--- src/rtl/ram16k_arb2.sv ---
// Round-robin arbiter/sequencer that shares one synchronous-read RAM16K port
// between two clients and returns read data with a one-cycle valid pulse.
module ram16k_arb2 #(
    parameter int RD_LAT = 1
) (
    input  logic        clk,
    input  logic        rst_n,
    input  logic        req0,
    input  logic        req1,
    input  logic        we0,
    input  logic        we1,
    input  logic [13:0] adr0,
    input  logic [13:0] adr1,
    input  logic [15:0] din0,
    input  logic [15:0] din1,
    output logic        gnt0,
    output logic        gnt1,
    output logic        rvalid0,
    output logic        rvalid1,
    output logic [15:0] rdata0,
    output logic [15:0] rdata1,
    output logic        busy,
    output logic        ram_e,
    output logic        ram_w,
    output logic        ram_r,
    output logic [13:0] ram_adr,
    output logic [15:0] ram_din,
    input  logic [15:0] ram_dout
);

    typedef enum logic [1:0] {IDLE, ISSUE, WAIT} state_t;

    state_t      state_reg, state_next;
    logic [1:0]  cnt_reg;
    logic        last_reg;   // last-served client; also the client owning the access in flight
    logic        we_reg;
    logic        pick;
    logic        accept;
    logic        capture;
    logic        we_sel;
    logic [13:0] adr_sel;
    logic [15:0] din_sel;
    logic        rvalid_reg [2];
    logic [15:0] rdata_reg  [2];

    always_comb begin
        state_next = state_reg;
        accept     = 1'b0;
        capture    = 1'b0;
        gnt0       = 1'b0;
        gnt1       = 1'b0;
        busy       = (state_reg != IDLE);
        pick       = (req0 && req1) ? ~last_reg : req1;
        we_sel     = pick ? we1  : we0;
        adr_sel    = pick ? adr1 : adr0;
        din_sel    = pick ? din1 : din0;
        case (state_reg)
            IDLE: begin
                if (req0 || req1) begin
                    accept     = 1'b1;
                    state_next = ISSUE;
                end
            end
            ISSUE: begin
                gnt0       = ~last_reg;
                gnt1       = last_reg;
                state_next = we_reg ? IDLE : WAIT;
            end
            WAIT: begin
                if (cnt_reg == 2'd0) begin
                    capture    = 1'b1;
                    state_next = IDLE;
                end
            end
            default: state_next = IDLE;
        endcase
    end

    always_ff @(posedge clk) begin
        if (!rst_n) begin
            state_reg <= IDLE;
            cnt_reg   <= 2'd0;
            last_reg  <= 1'b1;
            we_reg    <= 1'b0;
            ram_e     <= 1'b0;
            ram_w     <= 1'b1;
            ram_r     <= 1'b0;
            ram_adr   <= 14'd0;
            ram_din   <= 16'd0;
        end else begin
            state_reg <= state_next;
            // Strobes fall back to the idle encoding unless an access is launched.
            ram_e     <= 1'b0;
            ram_w     <= 1'b1;
            ram_r     <= 1'b0;
            if (accept) begin
                last_reg <= pick;
                we_reg   <= we_sel;
                ram_e    <= 1'b1;
                ram_w    <= ~we_sel;
                ram_r    <= 1'b1;
                ram_adr  <= adr_sel;
                ram_din  <= din_sel;
            end
            if (state_reg == ISSUE) begin
                cnt_reg <= 2'(RD_LAT - 1);
            end else if (state_reg == WAIT && cnt_reg != 2'd0) begin
                cnt_reg <= cnt_reg - 2'd1;
            end
        end
    end

    for (genvar gi = 0; gi < 2; gi++) begin : g_client
        always_ff @(posedge clk) begin
            if (!rst_n) begin
                rvalid_reg[gi] <= 1'b0;
                rdata_reg[gi]  <= 16'd0;
            end else begin
                rvalid_reg[gi] <= capture && (last_reg == 1'(gi));
                if (capture && (last_reg == 1'(gi))) begin
                    rdata_reg[gi] <= ram_dout;
                end
            end
        end
    end

    assign rvalid0 = rvalid_reg[0];
    assign rvalid1 = rvalid_reg[1];
    assign rdata0  = rdata_reg[0];
    assign rdata1  = rdata_reg[1];

endmodule
--- config.mk ---
export PLATFORM = ihp-sg13g2
export DESIGN_NAME = ram16k_arb2
export DESIGN_NICKNAME = d
export VERILOG_FILES = /design/src/rtl/ram16k_arb2.sv
export SDC_FILE = /design/constraint.sdc
export NUM_CORES = 1
export LEC_CHECK = 0
export BUFFER_PORTS_ARGS = -buffer_cell sg13g2_buf_2
export CORE_MARGIN = 30
export CORE_UTILIZATION = 25
export CTS_BUF_LIST = sg13g2_buf_2 sg13g2_buf_4 sg13g2_buf_8
export DETAILED_ROUTE_END_ITERATION = 10
export PLACE_DENSITY = 0.52
export SKIP_LAST_GASP = 1
export SYNTH_ARGS = -nofsm -noshare
export SYNTH_HDL_FRONTEND = slang
export SYNTH_SLANG_ARGS = --single-unit
--- constraint.sdc ---
create_clock -name clk -period 1.4 [get_ports clk]
set_clock_uncertainty 0.05 [all_clocks]
set_input_delay 0.28 -clock clk [delete_from_list [all_inputs] [get_ports clk]]
set_output_delay 0.28 -clock clk [all_outputs]
set_load 0.01 [all_outputs]
# Yosys cells after proc, flatten, opt, wreduce, memory -nomap -nowiden
# Memory sizes are Yosys's and may differ from the RTL's.
# Index checks and enable logic that the tools add are counted.
word_totals:
  register_bits: 38
  ram_bits: 34
  in_bits: 82
  out_inout_bits: 70
  elab_cells: 61
  memories: 2
mem_list:
  columns: ["memory", "depth", "width", "read_ports", "rd_ports_with_merged_regs", "wr", "line", "source"]
  rows:
  - ["rdata_reg", 2, 16, 2, 0, 2, "44", "logic [15:0] rdata_reg [2];"]
  - ["rvalid_reg", 2, 1, 2, 0, 2, "43", "logic rvalid_reg [2];"]
op_classes:
  add_sub_neg: 1
  eq_ne: 4
  muxes: 27
  bitwise: 7
  n_reduce_logical: 12
ops:
  columns: ["cell", "count"]
  rows:
  - ["16-bit two-way mux", 3]
  - ["1-bit two-way mux", 19]
  - ["14-bit two-way mux", 1]
  - ["2-bit two-way mux", 3]
  - ["2-bit one-hot mux with 3 select lines", 1]
  - ["1-bit logical AND", 4]
  - ["2-bit logical NOT", 2]
  - ["2-bit inequality test, second input constant", 2]
  - ["1-bit OR", 4]
  - ["2-bit AND reduction", 2]
  - ["2-bit nonzero test", 2]
  - ["1-bit NOT", 3]
  - ["2-bit by 1-bit == test with 1-bit output, second input constant", 1]
  - ["2-bit == test, second input constant", 1]
  - ["2-bit OR reduction", 1]
  - ["2-bit by 1-bit subtractor with 2-bit output, second input constant", 1]
  - ["1-bit logical OR", 1]

# Longest topological paths before layout
logic_depth:
  depth_word: 8
  ltp_mapped: 6
  mapped_depth_nobuf: 4

# Worst setup path before layout
# Ideal clock, no wire load.
synth_timing:
  path_type: "input -> register"
  from: "input port rst_n"
  to: "memory rdata_reg[1][10]"
  setup_ns: 0.122
  arrival_ns: 1.056
  required_ns: 1.228
  slack_ns: 0.172
  cell_stages: 5
  path_buffers: 2
  path_cell_list: "buf_8 nand2b_2 nor4_2 buf_8 mux2_1"
synth_rtl:
  columns: ["item", "line", "source"]
  rows:
  - ["start: declaration", "7", "input logic rst_n,"]
  - ["end: declaration", "44", null]

# Final worst setup path
layout_timing:
  from: "register state_reg[1]"
  to: "output port busy"
layout_via:
  elab_chain_len: 1
layout_rtl:
  columns: ["item", "line", "source"]
  rows:
  - ["start: declaration", "33", "state_t state_reg, state_next;"]
  - ["start signal: assignment", "91", "state_reg <= state_next;"]
  - ["2-bit nonzero test", "52", "busy = (state_reg != IDLE);"]
  - ["end: declaration", "22", "output logic busy,"]
# No other way between the ends.

==> impl_metrics.py <==
metrics = {
    "outcome": {
        "status": "finished, violations left",
        "violations": "max-fanout violations",
    },
    "grt": {
        "grt_pass1_wl_mm": 28.9,
        "grt_max_degree": 17,
        "grt.total_usage_pct": 5.26,
        "grt_pass1_vias": 3862,
        "antenna_found_initial": 0,
        "grt.overflow.total": 0,
    },
    "final_layout": {
        "area_delta_synth_final_pct": 38.9,
        "largest_reg_flops": 32,
        "fillers": 1793,
        "final_common_cell": "buf_2",
        "final_cell_area_sq_mm": 0.00929,
        "antenna_cells": 0,
        "drive_gt1_share_pct": 29.8,
        "layout_common_cells": "buf_2, dfrbpq_1, tiehi",
        "nets": 718,
    },
    "setup_path": {
        "path_cells": "nor2_1, inv_1, buf_1, buf_2",
        "arrival_ns": 0.96,
        "critical_path_required_ns": 1.07,
        "reg2regPathDepth": 4,
        "setup.worst_path.class": "reg -> out",
        "path_buf_inv": 3,
        "cpPeakStageDelay_ns": 0.20,
        "path_max_fanout": 8,
        "r2r_slack_ns": 0.21,
        "critPathSlowestCell": "dfrbpq_1",
        "rr_startpoint": "last_reg",
        "cp_top_family": "buffers and inverters",
        "start_kind": "register",
        "critPathCaptureType": "output port",
        "r2r_end": "ram_din[10]",
    },
    "die": {
        "rows": 43,
        "die_area_sq_mm": 0.0500,
        "nWellTaps": 0,
        "die_h_microns": 224,
        "fp.dieW_microns": 224,
        "io_pins": 152,
        "initial_core_util_pct": 25.2,
        "coreArea_sq_mm": 0.0265,
    },
    "cts": {
        "cts_resized": 0,
        "cts.path.max_buffers": 2,
        "holdBufCountCts": 0,
        "htree_levels": 4,
        "numCtsBuffers": 17,
        "insertion_delay_ns": 0.23,
        "cts_tree": "done",
        "cts_root_buf": "buf_8",
        "cts_setup_buffers": 0,
        "cts.sinks": 72,
        "clkTransAtPathRegs_ns": 0.03,
    },
    "place": {
        "io_buffers": 151,
        "hpwl_mm": 16.5,
        "place_area_sq_mm": 0.00884,
        "gp_congestion": 0.568,
        "post-place-ws_ns": 0.117,
    },
    "worst_hold_path": {
        "hold_path.class": "in -> reg",
        "holdCritStartpoint": "din0[13]",
        "hold-path-endpoint": "ram_din[13]",
        "whs_path_depth": 3,
    },
    "synth": {
        "synth.ff_latch_count": 72,
        "ys_types": 22,
        "netlist_area_sq_mm": 0.00668,
        "avgSynthCellArea_sq_um": 18.3,
        "ys_warn_count": 1,
        "yosysSeqAreaShare_pct": 52.8,
        "synthCells": 366,
    },
    "timing": {
        "setup_tns_ns": 0,
        "slew_headroom_pct": 91.1,
        "tightest_slew_ns": 0.224,
        "setup_violations": 0,
        "final-hold-violation-count": 0,
        "fanout_violations": 1,
        "rsz0062_at_grt": "no",
        "fin_crit_sh_pct": 92.3,
        "period_needed_ns": 1.29,
        "fmax_mhz": 774,
        "timing.final.ws_setup_ns": 0.108,
        "final-max-slew-violation-count": 0,
    },
    "job": {
        "drv_cap": 0,
    },
    "drt": {
        "wl_metal3_mm": 9.31,
        "vias": 3414,
        "avgRoutedWirePerCell_microns": 30.7,
        "viasPerCell": 5.32,
        "first_pass_iters": 4,
        "final_antenna_net_count": 0,
        "drtIter0Drc": 240,
        "wirelength_mm": 19.7,
        "wl_metal4_microns": 231,
        "metal2_length_mm": 10.2,
        "drc": 0,
    },
    "power_and_ir_drop": {
        "sw_frac_of_total_pct": 19.5,
        "finalPower_w": 0.00514,
        "seq_power_share_pct": 58.2,
        "powerDensity_mw_per_mm2": 553,
        "p_leak_nw": 1110,
        "power.share.clock_pct": 29.2,
        "switching_power_w": 0.00100,
        "p_comb_share_pct": 12.5,
        "ir_drop_mv": 4.30,
        "intPower_w": 0.00413,
    },
}
[per-layer routing]
layer / global-route usage [%] / up-vias / share of wire [%]
Metal3: 9.10 / 50 / 47
Metal5: 0 / - / 0
Metal4: 0 / 0 / 1.2
Metal2: 12.3 / 1516 / 52
Metal1: - / 1848 / -
[worst max path at each step]
stage / from / end / slack, ns / cells past startpoint
floorplan: rst_n / rdata_reg[1][10] / 0.17 / 5
global placement: req1 / ram_adr[11] / 0.14 / 6
detailed placement: req0 / ram_din[9] / 0.12 / 5
CTS: state_reg[1] / busy / 0.07 / 4
global route: state_reg[1] / busy / 0.002 / 4
finish: state_reg[1] / busy / 0.11 / 4
[stage by stage]
step                hold WS (ns)  util (%)  cells
finish                     0.185      35.0    642
global route               0.170      35.0    642
CTS                        0.167      35.0    642
detailed placement         0.245      33.3    617
global placement           0.245      33.3    617
floorplan                  0.222         -    437
[worst register-to-register path, stage by stage, from the launching register on]
cell,delay [ns]
dfrbpq_1,0.25
and2_1,0.27
buf_1,0.24
o21ai_1,0.09
a221oi_1,0.14
[cell families after synthesis]
| kind of cell | share of synthesized area, % |
|---|---|
| buffers and inverters | 7.74 |
| other | 0.109 |
| AOI/OAI and AO/OA | 18.8 |
| DFF | 52.8 |
| muxes | 8.88 |
| and+or+nand+nor | 11.8 |
[cells in the mapped netlist (all sizes together)]
cell type,count,share of area (%)
a21oi,5,0.68
a221oi,62,13
and2,65,8.8
buf,37,4.6
dfrbpq,72,53
inv,39,3.2
mux2,32,8.9
nand2,1,0.11
nand2b,5,0.84
nand3,2,0.27
nand3b,1,0.19
nor2,4,0.43
nor2b,1,0.14
nor3,3,0.41
nor4,1,0.33
o21ai,34,4.6
or4,1,0.22
tiehi,1,0.11
[power groups by stage]
stage          clock network (W)  registers, W  logic, W
2_1_floorplan                  0       0.00303  0.000294
3_3_place_gp                   0       0.00302  0.000648
3_5_place_dp                   0       0.00302  0.000652
4_1_cts                  0.00156       0.00299  0.000654
5_1_grt                  0.00165       0.00300  0.000720
6_report                 0.00150       0.00299  0.000643
[cell type report]
| type | instances | area, sq um | share of cell area, % |
|---|---|---|---|
| repair buffers | 217 | 1950 | 21.0 |
| inverters | 39 | 212 | 2.29 |
| multi-input cells | 217 | 2630 | 28.4 |
| clock buffers | 17 | 401 | 4.32 |
| flip-flops and latches | 72 | 3530 | 38.0 |
| clock inverters | 8 | 43.5 | 0.469 |
| tie cells | 72 | 523 | 5.63 |
(Power assumes the default switching activity.)
